==> config.mk <==
export PLATFORM = ihp-sg13g2
export DESIGN_NAME = turn_signal_decoder
export DESIGN_NICKNAME = d
export VERILOG_FILES = /design/src/rtl/turn_signal_pkg.sv /design/src/rtl/turn_signal_classifier.sv /design/src/rtl/turn_signal_decoder.sv
export SDC_FILE = /design/constraint.sdc
export NUM_CORES = 1
export LEC_CHECK = 0
export BUFFER_PORTS_ARGS = -buffer_cell sg13g2_buf_2
export CORE_UTILIZATION = 62
export CTS_CLUSTER_DIAMETER = 80
export CTS_CLUSTER_SIZE = 8
export DETAILED_ROUTE_END_ITERATION = 7
export PLACE_DENSITY = 0.95
export SETUP_SLACK_MARGIN = 0.1
export SLEW_MARGIN = 40
export SYNTH_ARGS = -nofsm -noshare
export SYNTH_HDL_FRONTEND = slang
export SYNTH_SLANG_ARGS = --single-unit
==> constraint.sdc <==
create_clock -name CLOCK -period 2.85 [get_ports CLOCK]
set_input_delay 0.57 -clock CLOCK [delete_from_list [all_inputs] [get_ports CLOCK]]
set_output_delay 0.57 -clock CLOCK [all_outputs]
set_load 0.02 [all_outputs]
==> src/rtl/turn_signal_pkg.sv <==
// Shared lamp patterns, input classes and decoder states
// for the turn-signal lamp monitor.
package turn_signal_pkg;

  localparam int HOLD_DEF = 3;

  localparam logic [2:0] PAT_OFF = 3'b000;
  localparam logic [2:0] PAT_L1  = 3'b001;
  localparam logic [2:0] PAT_L2  = 3'b011;
  localparam logic [2:0] PAT_L3  = 3'b111;
  localparam logic [2:0] PAT_R1  = 3'b100;
  localparam logic [2:0] PAT_R2  = 3'b110;
  localparam logic [2:0] PAT_R3  = 3'b111;

  typedef enum logic [3:0] {
    C_IDLE,
    C_ERR,
    C_L1,
    C_L2,
    C_L3,
    C_R1,
    C_R2,
    C_R3,
    C_ILLEGAL
  } lamp_class_t;

  typedef enum logic [3:0] {
    D_IDLE,
    D_ERR,
    D_L1,
    D_L2,
    D_L3,
    D_R1,
    D_R2,
    D_R3,
    D_BAD
  } dec_state_t;

endpackage

==> src/rtl/turn_signal_classifier.sv <==
// Combinational lamp-pattern classifier: maps the
// two lamp buses and the error flag to one class.
module turn_signal_classifier
  import turn_signal_pkg::*;
(
  input  logic [2:0]  l_signal,
  input  logic [2:0]  r_signal,
  input  logic        error_n,
  output lamp_class_t lamp_class
);

  logic l_off;
  logic r_off;

  assign l_off = (l_signal == PAT_OFF);
  assign r_off = (r_signal == PAT_OFF);

  always_comb begin
    lamp_class = C_ILLEGAL;
    unique case (1'b1)
      l_off && r_off && error_n:
        lamp_class = C_IDLE;
      l_off && r_off && !error_n:
        lamp_class = C_ERR;
      r_off && error_n && l_signal == PAT_L1:
        lamp_class = C_L1;
      r_off && error_n && l_signal == PAT_L2:
        lamp_class = C_L2;
      r_off && error_n && l_signal == PAT_L3:
        lamp_class = C_L3;
      l_off && error_n && r_signal == PAT_R1:
        lamp_class = C_R1;
      l_off && error_n && r_signal == PAT_R2:
        lamp_class = C_R2;
      l_off && error_n && r_signal == PAT_R3:
        lamp_class = C_R3;
      default:
        lamp_class = C_ILLEGAL;
    endcase
  end

endmodule

==> src/rtl/turn_signal_decoder.sv <==
// Lamp-side sweep decoder and protocol checker for
// the turn-signal machine; all outputs registered.
module turn_signal_decoder
  import turn_signal_pkg::*;
#(
  parameter int HOLD  = HOLD_DEF,
  parameter int CNT_W = 8
) (
  input  logic             CLOCK,
  input  logic             RESET_N,
  input  logic [2:0]       L_SIGNAL,
  input  logic [2:0]       R_SIGNAL,
  input  logic             ERROR,
  output logic             LEFT_ACTIVE,
  output logic             RIGHT_ACTIVE,
  output logic [1:0]       STAGE,
  output logic             FAULT,
  output logic             SEQ_ERROR,
  output logic             SWEEP_DONE,
  output logic [CNT_W-1:0] VIOL_COUNT
);

  localparam int RUN_W = 4;
  localparam logic [RUN_W-1:0] HOLD_R = RUN_W'(HOLD);
  localparam logic [RUN_W-1:0] RUN_MAX = RUN_W'(HOLD + 1);

  lamp_class_t      cls;
  lamp_class_t      prev_q;
  logic [RUN_W-1:0] run_q;
  logic [RUN_W-1:0] run_d;
  dec_state_t       state_q;
  dec_state_t       state_d;

  lamp_class_t same;
  lamp_class_t up;
  dec_state_t  up_st;
  logic        lamp;
  logic        is3;
  logic        hold_ok;
  logic        hold_short;
  logic        viol;
  logic        done;

  logic       left_d;
  logic       right_d;
  logic [1:0] stage_d;

  turn_signal_classifier u_cls (
    .l_signal   (L_SIGNAL),
    .r_signal   (R_SIGNAL),
    .error_n    (ERROR),
    .lamp_class (cls)
  );

  // run_q == 0 only straight after reset: first sample starts a run
  always_comb begin
    run_d = RUN_W'(1);
    if (run_q != '0 && cls == prev_q) begin
      run_d = (run_q == RUN_MAX) ? run_q : run_q + RUN_W'(1);
    end
  end

  assign hold_ok    = (run_q == HOLD_R);
  assign hold_short = (run_q < HOLD_R);

  always_comb begin
    same  = C_ILLEGAL;
    up    = C_ILLEGAL;
    up_st = D_BAD;
    lamp  = 1'b0;
    is3   = 1'b0;
    unique case (state_q)
      D_L1: begin
        same = C_L1; up = C_L2; up_st = D_L2; lamp = 1'b1;
      end
      D_L2: begin
        same = C_L2; up = C_L3; up_st = D_L3; lamp = 1'b1;
      end
      D_L3: begin
        same = C_L3; lamp = 1'b1; is3 = 1'b1;
      end
      D_R1: begin
        same = C_R1; up = C_R2; up_st = D_R2; lamp = 1'b1;
      end
      D_R2: begin
        same = C_R2; up = C_R3; up_st = D_R3; lamp = 1'b1;
      end
      D_R3: begin
        same = C_R3; lamp = 1'b1; is3 = 1'b1;
      end
      default: begin
        lamp = 1'b0;
      end
    endcase
  end

  always_comb begin
    state_d = state_q;
    viol    = 1'b0;
    done    = 1'b0;
    if (lamp) begin
      if (cls == same && hold_short) begin
        state_d = state_q;
      end else if (hold_ok && !is3 && cls == up) begin
        state_d = up_st;
      end else if (hold_ok && cls == C_IDLE) begin
        state_d = D_IDLE;
        done    = is3;
      end else if (hold_ok && cls == C_ERR) begin
        state_d = D_ERR;
        done    = is3;
      end else begin
        viol = 1'b1;
      end
    end else begin
      unique case (state_q)
        D_IDLE: begin
          unique case (cls)
            C_IDLE:  state_d = D_IDLE;
            C_ERR:   state_d = D_ERR;
            C_L1:    state_d = D_L1;
            C_R1:    state_d = D_R1;
            default: viol = 1'b1;
          endcase
        end
        D_ERR: begin
          unique case (cls)
            C_ERR:   state_d = D_ERR;
            C_IDLE:  state_d = D_IDLE;
            default: viol = 1'b1;
          endcase
        end
        default: begin
          if (cls == C_IDLE) state_d = D_IDLE;
          else if (cls == C_ERR) state_d = D_ERR;
          else state_d = D_BAD;
        end
      endcase
    end
    if (viol) begin
      state_d = D_BAD;
      done    = 1'b0;
    end
  end

  always_comb begin
    left_d  = 1'b0;
    right_d = 1'b0;
    stage_d = 2'd0;
    unique case (state_d)
      D_L1: begin left_d = 1'b1; stage_d = 2'd1; end
      D_L2: begin left_d = 1'b1; stage_d = 2'd2; end
      D_L3: begin left_d = 1'b1; stage_d = 2'd3; end
      D_R1: begin right_d = 1'b1; stage_d = 2'd1; end
      D_R2: begin right_d = 1'b1; stage_d = 2'd2; end
      D_R3: begin right_d = 1'b1; stage_d = 2'd3; end
      default: stage_d = 2'd0;
    endcase
  end

  always_ff @(posedge CLOCK or negedge RESET_N) begin
    if (!RESET_N) begin
      state_q      <= D_IDLE;
      prev_q       <= C_IDLE;
      run_q        <= '0;
      LEFT_ACTIVE  <= 1'b0;
      RIGHT_ACTIVE <= 1'b0;
      STAGE        <= 2'd0;
      FAULT        <= 1'b0;
      SEQ_ERROR    <= 1'b0;
      SWEEP_DONE   <= 1'b0;
      VIOL_COUNT   <= '0;
    end else begin
      state_q      <= state_d;
      prev_q       <= cls;
      run_q        <= run_d;
      LEFT_ACTIVE  <= left_d;
      RIGHT_ACTIVE <= right_d;
      STAGE        <= stage_d;
      FAULT        <= (state_d == D_ERR);
      SEQ_ERROR    <= viol;
      SWEEP_DONE   <= done;
      if (viol && VIOL_COUNT != '1) begin
        VIOL_COUNT <= VIOL_COUNT + CNT_W'(1);
      end
    end
  end

endmodule

==> ihp-sg13g2_excerpts/config.mk <==
# Excerpt of ihp-sg13g2/config.mk
# A value set with ?= is a default, which the design's own settings replace.
export DONT_USE_CELLS += \
sg13g2_lgcp_1 \
sg13g2_sighold \
sg13g2_slgcp_1 \
sg13g2_dfrbp_2
export MIN_ROUTING_LAYER    ?= Metal2
export MAX_ROUTING_LAYER    ?= Metal5
==> ihp-sg13g2_excerpts/tech.lef <==
# Excerpt of ihp-sg13g2/lef/sg13g2_tech.lef
LAYER Metal1
  TYPE ROUTING ;
  DIRECTION HORIZONTAL ;
  PITCH 0.42 ;
  WIDTH 0.16 ;
END Metal1
LAYER Metal2
  TYPE ROUTING ;
  DIRECTION VERTICAL ;
  PITCH 0.48 ;
  WIDTH 0.20 ;
END Metal2
LAYER Metal3
  TYPE ROUTING ;
  DIRECTION HORIZONTAL ;
  PITCH 0.42 ;
  WIDTH 0.20 ;
END Metal3
LAYER Metal4
  TYPE ROUTING ;
  DIRECTION VERTICAL ;
  PITCH 0.48 ;
  WIDTH 0.20 ;
END Metal4
LAYER Metal5
  TYPE ROUTING ;
  DIRECTION HORIZONTAL ;
  PITCH 0.42 ;
  WIDTH 0.20 ;
END Metal5
# Excerpt of ihp-sg13g2/lef/sg13g2_stdcell.lef
SITE CoreSite
  CLASS CORE ;
  SIZE 0.48 BY 3.78 ;
END CoreSite
==> ihp-sg13g2_excerpts/setRC.tcl <==
# Excerpt of ihp-sg13g2/setRC.tcl
# kohm/um and pF/um, for estimates until the routed wires are extracted.
set_layer_rc -layer Metal2 -resistance 2.53519E-03 -capacitance 1.69121E-04
set_layer_rc -layer Metal3 -resistance 1.54329E-03 -capacitance 1.82832E-04
set_layer_rc -layer Metal4 -resistance 6.31424E-04 -capacitance 1.66454E-04
set_layer_rc -layer Metal5 -resistance 6.84051E-04 -capacitance 8.57431E-05
set_wire_rc -signal -resistance 2.07259E-03 -capacitance 1.73072E-04
set_wire_rc -clock -resistance 2.48603E-03 -capacitance 1.44812E-04
==> ihp-sg13g2_excerpts/cells.lib <==
/* An excerpt, not the whole library; the values are those that the flow read. Cells: for some kinds
   of gate, the type with the most total area after synthesis of run 1. It also covers part of the
   worst setup path after layout of run 1. Some of that path's arcs have their delay table, in full.
   Further tables are examples, with their first few index points only. Other cells, attributes and
   tables are omitted. */
/* ihp-sg13g2/lib/sg13g2_stdcell_typ_1p20V_25C.lib */
library (sg13g2_stdcell_typ_1p20V_25C) {
  delay_model : table_lookup;
  capacitive_load_unit (1,pf);
  leakage_power_unit : "1pW";
  time_unit : "1ns";
  voltage_unit : "1V";
  input_threshold_pct_fall : 50;
  input_threshold_pct_rise : 50;
  nom_temperature : 25;
  nom_voltage : 1.2;
  output_threshold_pct_fall : 50;
  output_threshold_pct_rise : 50;
  slew_lower_threshold_pct_fall : 20;
  slew_lower_threshold_pct_rise : 20;
  slew_upper_threshold_pct_fall : 80;
  slew_upper_threshold_pct_rise : 80;
  operating_conditions (sg13g2_stdcell_typ_1p20V_25C) {
    process : 1;
    temperature : 25;
    voltage : 1.2;
  }
  power_lut_template (POWER_7x7ds1) {
    variable_1 : input_transition_time;
    variable_2 : total_output_net_capacitance;
  }
  lu_table_template (TIMING_DELAY_7x7ds1) {
    variable_1 : input_net_transition;
    variable_2 : total_output_net_capacitance;
  }
  power_lut_template (passive_POWER_7x1ds1) {
    variable_1 : input_transition_time;
  }
  cell (sg13g2_and2_1) {
    area : 9.072;
    cell_leakage_power : 137.61;
    pin (X) {
      direction : "output";
      function : "(A*B)";
    }
    pin (A) {
      direction : "input";
      capacitance : 0.00254256;
    }
    pin (B) {
      direction : "input";
      capacitance : 0.00253612;
    }
  }
  cell (sg13g2_buf_1) {
    area : 7.2576;
    pin (X) {
      direction : "output";
      function : "A";
      timing () {
        related_pin : "A";
        timing_sense : positive_unate;
        timing_type : combinational;
        cell_rise (TIMING_DELAY_7x7ds1) {
          index_1 ("0.0186, 0.0966, 0.174, 0.3294, 0.6408, 1.263, 2.5074");
          index_2 ("0.001, 0.0234, 0.039, 0.0648, 0.108, 0.18, 0.3");
          values ( \
            "0.0497009, 0.115315, 0.158891, 0.230819, 0.350969, 0.551218, 0.884669", \
            "0.0829743, 0.149228, 0.192875, 0.26469, 0.385024, 0.585176, 0.91895", \
            "0.103788, 0.170779, 0.214343, 0.286279, 0.406452, 0.606907, 0.940268", \
            "0.132908, 0.202704, 0.246186, 0.317797, 0.437829, 0.63809, 0.971759", \
            "0.172056, 0.249008, 0.292117, 0.363637, 0.483223, 0.683356, 1.01661", \
            "0.224761, 0.315172, 0.358203, 0.429152, 0.5489, 0.747993, 1.08054", \
            "0.295565, 0.406667, 0.45348, 0.525325, 0.64542, 0.845755, 1.1786" \
          );
        }
      }
    }
    pin (A) {
      direction : "input";
      capacitance : 0.00226339;
    }
  }
  cell (sg13g2_dfrbpq_1) {
    area : 48.9888;
    cell_leakage_power : 510.516;
    pin (Q) {
      direction : "output";
      function : "IQ";
    }
    pin (CLK) {
      direction : "input";
      capacitance : 0.00276968;
      internal_power () {
        rise_power (passive_POWER_7x1ds1) {
          index_1 ("0.0186, 0.0966, 0.174");
          values ( \
            "0.0110468, 0.0106605, 0.0106869" \
          );
        }
      }
    }
    pin (D) {
      direction : "input";
      capacitance : 0.00141962;
    }
    pin (RESET_B) {
      direction : "input";
      capacitance : 0.00508666;
    }
    ff (IQ,IQN) {
      clear : "RESET_B'";
      clocked_on : "CLK";
      next_state : "D";
    }
  }
  cell (sg13g2_nor2_2) {
    area : 10.8864;
    pin (Y) {
      direction : "output";
      function : "!(A+B)";
      timing () {
        related_pin : "A";
        timing_sense : negative_unate;
        timing_type : combinational;
        cell_rise (TIMING_DELAY_7x7ds1) {
          index_1 ("0.0186, 0.0966, 0.174, 0.3294, 0.6408, 1.263, 2.5074");
          index_2 ("0.001, 0.0234, 0.039, 0.0648, 0.108, 0.18, 0.3");
          values ( \
            "0.0393946, 0.106203, 0.15156, 0.226241, 0.351065, 0.55913, 0.905332", \
            "0.0627281, 0.136898, 0.183051, 0.258155, 0.383367, 0.591488, 0.938075", \
            "0.0745904, 0.16073, 0.209575, 0.286174, 0.411712, 0.620061, 0.966714", \
            "0.0886413, 0.198483, 0.254663, 0.338018, 0.468399, 0.678387, 1.02547", \
            "0.103554, 0.253653, 0.325128, 0.424193, 0.570256, 0.792368, 1.14477", \
            "0.12346, 0.326083, 0.422011, 0.551189, 0.728166, 0.984079, 1.36435", \
            "0.151259, 0.4223, 0.551574, 0.725507, 0.961217, 1.27751, 1.72753" \
          );
        }
      }
    }
    pin (A) {
      direction : "input";
      capacitance : 0.00580332;
    }
    pin (B) {
      direction : "input";
      capacitance : 0.00560432;
    }
  }
  cell (sg13g2_xnor2_1) {
    area : 14.5152;
    cell_leakage_power : 194.767;
    pin (Y) {
      direction : "output";
      function : "!(A^B)";
      internal_power () {
        related_pin : "B";
        rise_power (POWER_7x7ds1) {
          index_1 ("0.0186, 0.0966, 0.174");
          index_2 ("0.001, 0.0234");
          values ( \
            "0.00795466, 0.0079216", \
            "0.00761747, 0.00777512", \
            "0.00762305, 0.00778906" \
          );
        }
      }
    }
    pin (A) {
      direction : "input";
      capacitance : 0.00562179;
    }
    pin (B) {
      direction : "input";
      capacitance : 0.00508831;
    }
  }
  cell (sg13g2_xor2_1) {
    area : 14.5152;
    pin (X) {
      direction : "output";
      function : "(A^B)";
      timing () {
        related_pin : "A";
        timing_sense : non_unate;
        timing_type : combinational;
        cell_fall (TIMING_DELAY_7x7ds1) {
          index_1 ("0.0186, 0.0966, 0.174, 0.3294, 0.6408, 1.263, 2.5074");
          index_2 ("0.001, 0.0234, 0.039, 0.0648, 0.108, 0.18, 0.3");
          values ( \
            "0.0442517, 0.138955, 0.203047, 0.308516, 0.485117, 0.778595, 1.26784", \
            "0.0733045, 0.176361, 0.240873, 0.346497, 0.523016, 0.817126, 1.30596", \
            "0.0923282, 0.208669, 0.275815, 0.382617, 0.559262, 0.853101, 1.34247", \
            "0.118799, 0.262004, 0.336922, 0.450603, 0.630615, 0.925128, 1.41487", \
            "0.154681, 0.345618, 0.437192, 0.567401, 0.763574, 1.06858, 1.56023", \
            "0.201595, 0.469382, 0.588273, 0.752501, 0.985054, 1.32551, 1.84362", \
            "0.266213, 0.638315, 0.806683, 1.02747, 1.32559, 1.73985, 2.33339" \
          );
        }
      }
    }
    pin (A) {
      direction : "input";
      capacitance : 0.00574527;
    }
    pin (B) {
      direction : "input";
      capacitance : 0.00513561;
    }
  }
}
; Use of the excerpt's cells after synthesis of run 1
[synth_cell_usage]
columns = lib_cell, n, area_um2
row1 = dfrbpq_1, 27, 1322.7
row2 = xnor2_1, 12, 174.2
row3 = and2_1, 14, 127.0
row4 = xor2_1, 7, 101.6
row5 = nor2_2, 2, 21.8
row6 = buf_1, 1, 7.3
row7 = other types (24), 126, 1210.1
row8 = all cells, 189, 2964.6

; Cell delays on the worst setup path of the routed design of run 1
; Loads are pin plus wire capacitance. Wire resistance can move a delay away from a plain table lookup.
[layout_launch]
kind = input to register
input_arrival_ns = 0.5700
[layout_arcs]
columns = lib_cell, pins, edge_in_out, input_wire_delay_ns, input_slew_ns, load_pF, arc_delay_ns, t_out_ns
row1 = buf_2, A->X, rise->rise, 0.0000, 0.0001, 0.0094, 0.0599, 0.6300
row2 = buf_1, A->X, rise->rise, 0.0000, 0.0294, 0.0347, 0.1513, 0.7813
row3 = nor2b_2, B_N->Y, rise->rise, 0.0003, 0.1467, 0.0093, 0.1576, 0.9392
row4 = a22oi_1, A1->Y, rise->fall, 0.0001, 0.0631, 0.0062, 0.0862, 1.0255
row5 = o21ai_1, A2->Y, fall->rise, 0.0001, 0.0688, 0.0270, 0.2640, 1.2895
row6 = xor2_1, A->X, rise->fall, 0.0005, 0.2902, 0.0102, 0.1683, 1.4583
row7 = nor4_2, C->Y, fall->rise, 0.0001, 0.1073, 0.0281, 0.2823, 1.7408
row8 = a221oi_1, A2->Y, rise->fall, 0.0001, 0.2870, 0.0122, 0.2022, 1.9431
row9 = nor2_2, A->Y, fall->rise, 0.0001, 0.1422, 0.0098, 0.1014, 2.0446
row10 = inv_2, A->Y, rise->fall, 0.0001, 0.0677, 0.0232, 0.0628, 2.1075
row11 = buf_1, A->X, fall->fall, 0.0001, 0.0498, 0.0283, 0.1323, 2.2399
row12 = o21ai_1, A1->Y, fall->rise, 0.0005, 0.0936, 0.0088, 0.1500, 2.3904
row13 = and3_1, B->X, rise->rise, 0.0002, 0.1342, 0.0024, 0.1456, 2.5362
[layout_path_end]
arrival_ns = 2.5362
t_required_ns = 2.9380
slack_ns = 0.4019

==> results of run 1 <==
[per-stage QoR]
stage	hold slack (ns)	total power [mW]	utilization, %	setup slack, ns	area [um^2]
after detailed placement	0.296	0.908	71.5	0.246	3160
after global placement	0.283	0.891	71.5	0.445	3160
after floorplan	0.282	0.828	-	0.790	2960
after global routing	0.333	1.05	72.7	0.274	3210
after CTS	0.321	1.01	72.7	0.468	3210
final	0.313	1.01	72.7	0.402	3210
[final timing paths]
path	from	end	slack, ns	depth (start not counted)
min	VIOL_COUNT[2]	VIOL_COUNT[2]	0.31	1
min reg2reg	VIOL_COUNT[2]	VIOL_COUNT[2]	0.31	1
max in group asynchronous	RESET_N	STAGE[0]	1.64	4
max reg2reg	state_q[2]	STAGE[1]	0.87	10
max	ERROR	STAGE[1]	0.40	13
min in group asynchronous	RESET_N	prev_q[2]	0.52	1
[flip-flops by register name, indices dropped and copies added (netlist names)]
| register | flops |
|---|---|
| prev_q | 4 |
| state_q | 4 |
| run_q | 4 |
| RIGHT_ACTIVE | 1 |
| FAULT | 1 |
| SEQ_ERROR | 1 |
| LEFT_ACTIVE | 1 |
| STAGE | 2 |
| SWEEP_DONE | 1 |
| VIOL_COUNT | 8 |
[cells by family after synthesis]
kind of cell	count (synthesis)	share of synthesized area, %
flip-flops	27	44.6
XOR/XNOR	19	9.30
AND/OR/NAND/NOR	92	28.9
AO/OA/AOI/OAI	30	10.3
multiplexers	3	1.84
buffers and inverters	18	4.96
[cells in the final DEF, fill, tap and decap left out, types with 3 or more instances in the layout]
| master | instances |
|---|---|
| and2_1 | 14 |
| buf_2 | 28 |
| nor2_1 | 17 |
| dfrbpq_1 | 27 |
| mux2_1 | 3 |
| nand3_1 | 9 |
| a22oi_1 | 3 |
| nand4_1 | 5 |
| nand2b_1 | 5 |
| nand2_1 | 15 |
| inv_1 | 14 |
| nor3_1 | 8 |
| and3_1 | 6 |
| o21ai_1 | 10 |
| buf_1 | 7 |
| a221oi_1 | 4 |
| xnor2_1 | 12 |
| a21oi_1 | 11 |
| xor2_1 | 7 |
[power groups by stage]
stage	registers [mW]	clock network, mW	logic (mW)
after floorplan	0.679	0	0.149
after global placement	0.660	0	0.231
after detailed placement	0.664	0	0.244
after CTS	0.654	0.113	0.247
after global routing	0.659	0.126	0.270
final	0.654	0.110	0.247
[routing by layer]
metal | wire length (um) | vias up
Metal5 | 53 | -
Metal4 | 656 | 4
Metal3 | 2140 | 113
Metal2 | 2650 | 675
Metal1 | - | 731
[synthesized netlist by cell type]
master     n  area (um^2)
nor2_1    17          123
a21oi_1   11         99.8
nor2_2     2         21.8
nor2b_2    1         12.7
mux2_1     3         54.4
o21ai_1   10         90.7
nor4_2     2         43.5
a22oi_1    3         32.5
and2_1    14          127
nand2b_1   5         45.4
nor3_1     8         72.6
xnor2_1   12          174
or2_1      1         9.07
nor4_1     2         21.8
nand3_1    9         81.6
nor2b_1    2         18.1
and3_1     6         76.2
inv_2      1         7.26
buf_4      1         14.5
buf_1      1         7.26
nor3_2     1         16.3
nand3b_1   2         25.4
nand2_1   15          109
xor2_1     7          102
a21o_1     2         25.4
nand4_1    5         54.4
a221oi_1   4         58.1
dfrbpq_1  27         1320
inv_1     13         70.8
buf_8      2         47.2
[final cells by class]
class | count | area (um^2)
fillers | 196 | 1200
multi-input cells | 144 | 1500
inverters | 14 | 78.0
flip-flops and latches | 27 | 1320
repair buffers | 30 | 259
clock inverters | 1 | 5.44
clock buffers | 5 | 45.4
==> flow_summary.toml, run 1 <==
[status]
run_status = "finished clean"

[detailed_routing]
wirelength_um = 5500
ant_nets = 0
dr.first_iter.drc_count = 208
vias_per_cell = 6.89
wl_per_cell_um = 24.9
drc = 0
vias = 1523
dr.pass1.iters = 4

[timing]
drv_fanout = 0
fmax_mhz = 408
slew_violations = 0
fin_skew_ns = 0.0137
rsz0062_at_grt = "false"
timing.final.crit_share_pct = 85.9
setup-violations-final = 0
worstMarginPinSlew_ns = 0.400
period_minus_slack_ns = 2.45
tns_ns = 0
slew_headroom_pct = 84.0
hold_violations = 0

[power_and_ir_drop]
swShare_pct = 25.6
cell_internal_pwr_mw = 0.752
peakVddDrop_mv = 3.69
p_sw_mw = 0.258
seqPwrFrac_pct = 64.7
p_leak_nw = 93.6
combPwrFrac_pct = 24.4
pwr-share-clk_pct = 10.8
p_per_area_mw_per_mm2 = 315

[setup_path]
worstPathMaxFanout = 8
start_kind = "input port"
cp_top_family = "compound AO/OA/AOI/OAI gates"
critPathBufInv = 4
cp.arrival_ns = 2.54
slowest_stage = "nor4_2"
worstPathCellList = "buf_2, buf_1, nor2b_2, a22oi_1, o21ai_1, xor2_1, nor4_2, a221oi_1, nor2_2, inv_2, buf_1, o21ai_1, and3_1"
cpPeakStageDelay_ns = 0.28
worstSetupEndpointType = "flip-flop"
required_ns = 2.94
path_class = "in2reg"

[finish]
diodes = 0
area_growth_pct = 8.14
final_nets = 231
final_cells = 221
drive_above_1_share_pct = 15.8

[clocking]
cts_tree = "built"
cts_resized = 0
clock_path_buffers = 2
cts_setup_buffers = 0
cts_hold_buf = 0
htreeDepth = 2
ctsRootBufferMaster = "buf_2"
clock_latency_ns = 0.21
clk_pin_slew_worst_paths_ns = 0.07
numCtsBuffers = 5
cts_sinks = 27

[synthesis]
netlist_area_mm2 = 0.00296
syn-instance-count = 189
ys_warn_count = 1
syn_nets = 198
synth_cell_types = 30
synth_area_per_cell_um2 = 15.7
ys_seq_area_share_pct = 44.6
yosys_register_bits = 27

[die]
dieArea_mm2 = 0.0108
ioPinCount = 24
dieHeight_um = 104
initial_core_util_pct = 67.2
core.rowCount = 17
taps = 0
die-width_um = 104
core_mm2 = 0.00441

[placed_design]
dpl.cell_count = 215
place_congestion = 0.489
port_buffers = 23
dp_hpwl_um = 4420

[grt]
grt_max_degree = 9
metal4_usage_pct = 1.04
busiest_layer = "Metal2"
grt_pass1_wl_um = 8940
grt_pass1_vias = 1506
grt_util_metal3_pct = 9.93
antenna_found_initial = 0
overflow = 0
grt.total_usage_pct = 7.47
grt_util_metal2_pct = 20.5

[worst_hold_path]
hold_class = "reg2reg"

[flow_run]
drv_cap = 0
(Power assumes the default switching activity.)
==> inputs of run 2 (changes only) <==
--- a/config.mk
+++ b/config.mk
@@ -17,2 +17,3 @@
 export SYNTH_HDL_FRONTEND = slang
+export SYNTH_HIERARCHICAL = 1
 export SYNTH_SLANG_ARGS = --single-unit
--- a/constraint.sdc
+++ b/constraint.sdc
@@ -3,2 +3,2 @@
 set_output_delay 0.57 -clock CLOCK [all_outputs]
-set_load 0.02 [all_outputs]
+set_load 0.005 [all_outputs]
==> run 2 against run 1 <==
Effect of this change: combinational power fell by 11%; critical path depth is the same; register-to-register slack better by 0.03 ns; sequential share of layout area shrank 3.9 points; setup slack got worse by 0.027 ns; final cell count up 14%; utilization shrank 5.5 points; flip-flop and latch count unchanged; global-route usage fell by 0.60 points; largest power group unchanged.
==> flow_summary.toml, run 2 <==
[die]
core.rowCount = 19
ioPinCount = 24
core_mm2 = 0.00527
dieArea_mm2 = 0.0119
dieHeight_um = 109
die-width_um = 109
taps = 0
initial_core_util_pct = 64.2

[timing]
drv_fanout = 0
hold_violations = 0
fmax_mhz = 404
setup-violations-final = 0
tns_ns = 0
slew_headroom_pct = 83.8
worstMarginPinSlew_ns = 0.407
timing.final.crit_share_pct = 86.9
slew_violations = 0
rsz0062_at_grt = "false"
fin_skew_ns = 0.00680
period_minus_slack_ns = 2.48

[synthesis]
ys_seq_area_share_pct = 39.1
synthFlopType = "dfrbpq_1"
syn_nets = 227
yosysTopAreaCell = "dfrbpq_1"
synth.most_common_cell = "dfrbpq_1"
synth_common_cells = "dfrbpq_1, nor2_1, nand2_1"
syn-instance-count = 218
synth_cell_types = 32
netlist_area_mm2 = 0.00339
netlist_top_cells_area = "dfrbpq_1, xnor2_1, nor2_1"
synth_top_area_share_pct = 39.1
ys_warn_count = 4
yosys_register_bits = 27
synth_area_per_cell_um2 = 15.5

[placed_design]
dp_hpwl_um = 4560
port_buffers = 23
place_congestion = 0.526
place_area_mm2 = 0.00346

[worst_hold_path]
hold_end = "VIOL_COUNT[1]"
hold_class = "reg2reg"
whs_path_depth = 1
hold_path.startpoint = "VIOL_COUNT[1]"

[setup_path]
r2r_slack_ns = 0.90
cp_top_family = "simple AND/OR/NAND/NOR gates"
cp.arrival_ns = 2.55
worstPathCellList = "buf_2, or2_1, or2_1, o21ai_1, buf_1, nor3_2, nand4_1, and3_1, a22oi_1, a21oi_1, a221oi_1, mux2_1, nor2b_1"
required_ns = 2.93
cpPeakStageDelay_ns = 0.30
reg2regPathDepth = 10
slowest_stage = "nand4_1"
path_class = "in2reg"
path_common_cell = "or2_1"
worstSetupEndpointType = "flip-flop"
rr_endpoint = "LEFT_ACTIVE"
r2r-start = "state_q[2]"
worstPathMaxFanout = 7
start_kind = "input port"
critPathBufInv = 2

[clocking]
numCtsBuffers = 5
cts_hold_buf = 0
ctsRootBufferMaster = "buf_4"
clock_latency_ns = 0.20
clock_path_buffers = 2
htreeDepth = 2
cts_setup_buffers = 0
cts_tree = "built"
clk_pin_slew_worst_paths_ns = 0.05
cts_sinks = 27
cts_resized = 0

[finish]
final_common_cell = "dfrbpq_1"
layout_common_cells = "dfrbpq_1, buf_2, nor2_1"
largest_register_ff_count = 8
final_nets = 262
area_growth_pct = 4.61
fillerInstances = 276
largest_register = "VIOL_COUNT"
finalInstanceArea_mm2 = 0.00354
diodes = 0
drive_above_1_share_pct = 13.9

[detailed_routing]
vias_per_cell = 6.68
dr.first_iter.drc_count = 175
ant_nets = 0
wl_per_cell_um = 22.8
wirelength_um = 5740
dr.pass1.iters = 4
vias = 1683
drc = 0

[grt]
overflow = 0
grt_pass1_wl_um = 9480
antenna_found_initial = 0
grt_pass1_vias = 1620
grt_max_degree = 9
grt.total_usage_pct = 6.87

[status]
run_status = "finished clean"

[flow_run]
drv_cap = 0

[power_and_ir_drop]
peakVddDrop_mv = 3.49
p_leak_nw = 123
p_per_area_mw_per_mm2 = 288
==> run 2: changes by cell type after synthesis, sizes merged, moves of 3 or more <==
cell / change
a21o: +3
or2: +10
a22oi: +3
and2: -11
inv: -6
nor2b: +10
nor4: +3
o21ai: +4
buf: +7
xor2: -4
or3: +4
nand2b: +4
==> run 2: cell families after synthesis <==
group / Yosys count / share of synthesized area [%]
buffers and inverters: 19 / 8.58
XOR/XNOR: 14 / 6.00
flip-flops: 27 / 39.1
multiplexers: 5 / 2.68
AO/OA/AOI/OAI: 39 / 11.9
AND/OR/NAND/NOR: 114 / 31.7
==> run 2: worst max-delay path by stage <==
stage	to	cells past startpoint	slack, ns	startpoint
2_1_floorplan	LEFT_ACTIVE	12	0.58	R_SIGNAL[2]
3_3_place_gp	LEFT_ACTIVE	13	0.31	L_SIGNAL[1]
3_5_place_dp	VIOL_COUNT[3]	14	0.22	R_SIGNAL[1]
4_1_cts	LEFT_ACTIVE	13	0.41	L_SIGNAL[1]
5_1_grt	LEFT_ACTIVE	12	0.21	L_SIGNAL[0]
6_report	LEFT_ACTIVE	13	0.37	L_SIGNAL[1]
==> run 2: worst reg2reg max path, stage by stage (launching register included) <==
cell and delay, ns:
dfrbpq_1 0.24, buf_1 0.17, buf_1 0.15, nor3_1 0.07, a21o_1 0.12, a22oi_1 0.15, nor2b_1 0.19, nor2_1 0.07
a221oi_1 0.36, mux2_1 0.24, nor2b_1 0.07
==> run 2: power breakdown <==
part           internal [mW]  total (mW)  switching (mW)
sequential             0.612       0.660          0.0472
combinational          0.107       0.219           0.112
clock                 0.0659       0.142          0.0756
==> run 2: per-stage QoR <==
step / hold WS (ns) / total power [mW] / worst slack, ns / std cells / utilization (%)
2_1_floorplan: 0.277 / 0.828 / 0.576 / 218 / -
3_3_place_gp: 0.281 / 0.876 / 0.305 / 246 / 65.7
3_5_place_dp: 0.282 / 0.887 / 0.223 / 246 / 65.7
4_1_cts: 0.299 / 1.03 / 0.407 / 252 / 67.1
5_1_grt: 0.319 / 1.07 / 0.213 / 252 / 67.1
6_report: 0.298 / 1.02 / 0.375 / 252 / 67.1
==> run 2: layout make-up <==
cell class,instances,area (um^2),area share (%)
Clock buffer,5,72.6,2.05
Clock inverter,1,5.44,0.154
Inverter,8,43.5,1.23
Multi-Input combinational cell,172,1770,50.1
Sequential cell,27,1320,37.3
Timing Repair Buffer,39,325,9.17
==> run 2: layer usage <==
| layer | global-route usage [%] | vias up | wire length, um |
|---|---|---|---|
| Metal5 | 0 | - | 32 |
| Metal4 | 0 | 7 | 426 |
| Metal3 | 9.80 | 81 | 2330 |
| Metal2 | 19.0 | 743 | 2950 |
| Metal1 | - | 852 | - |
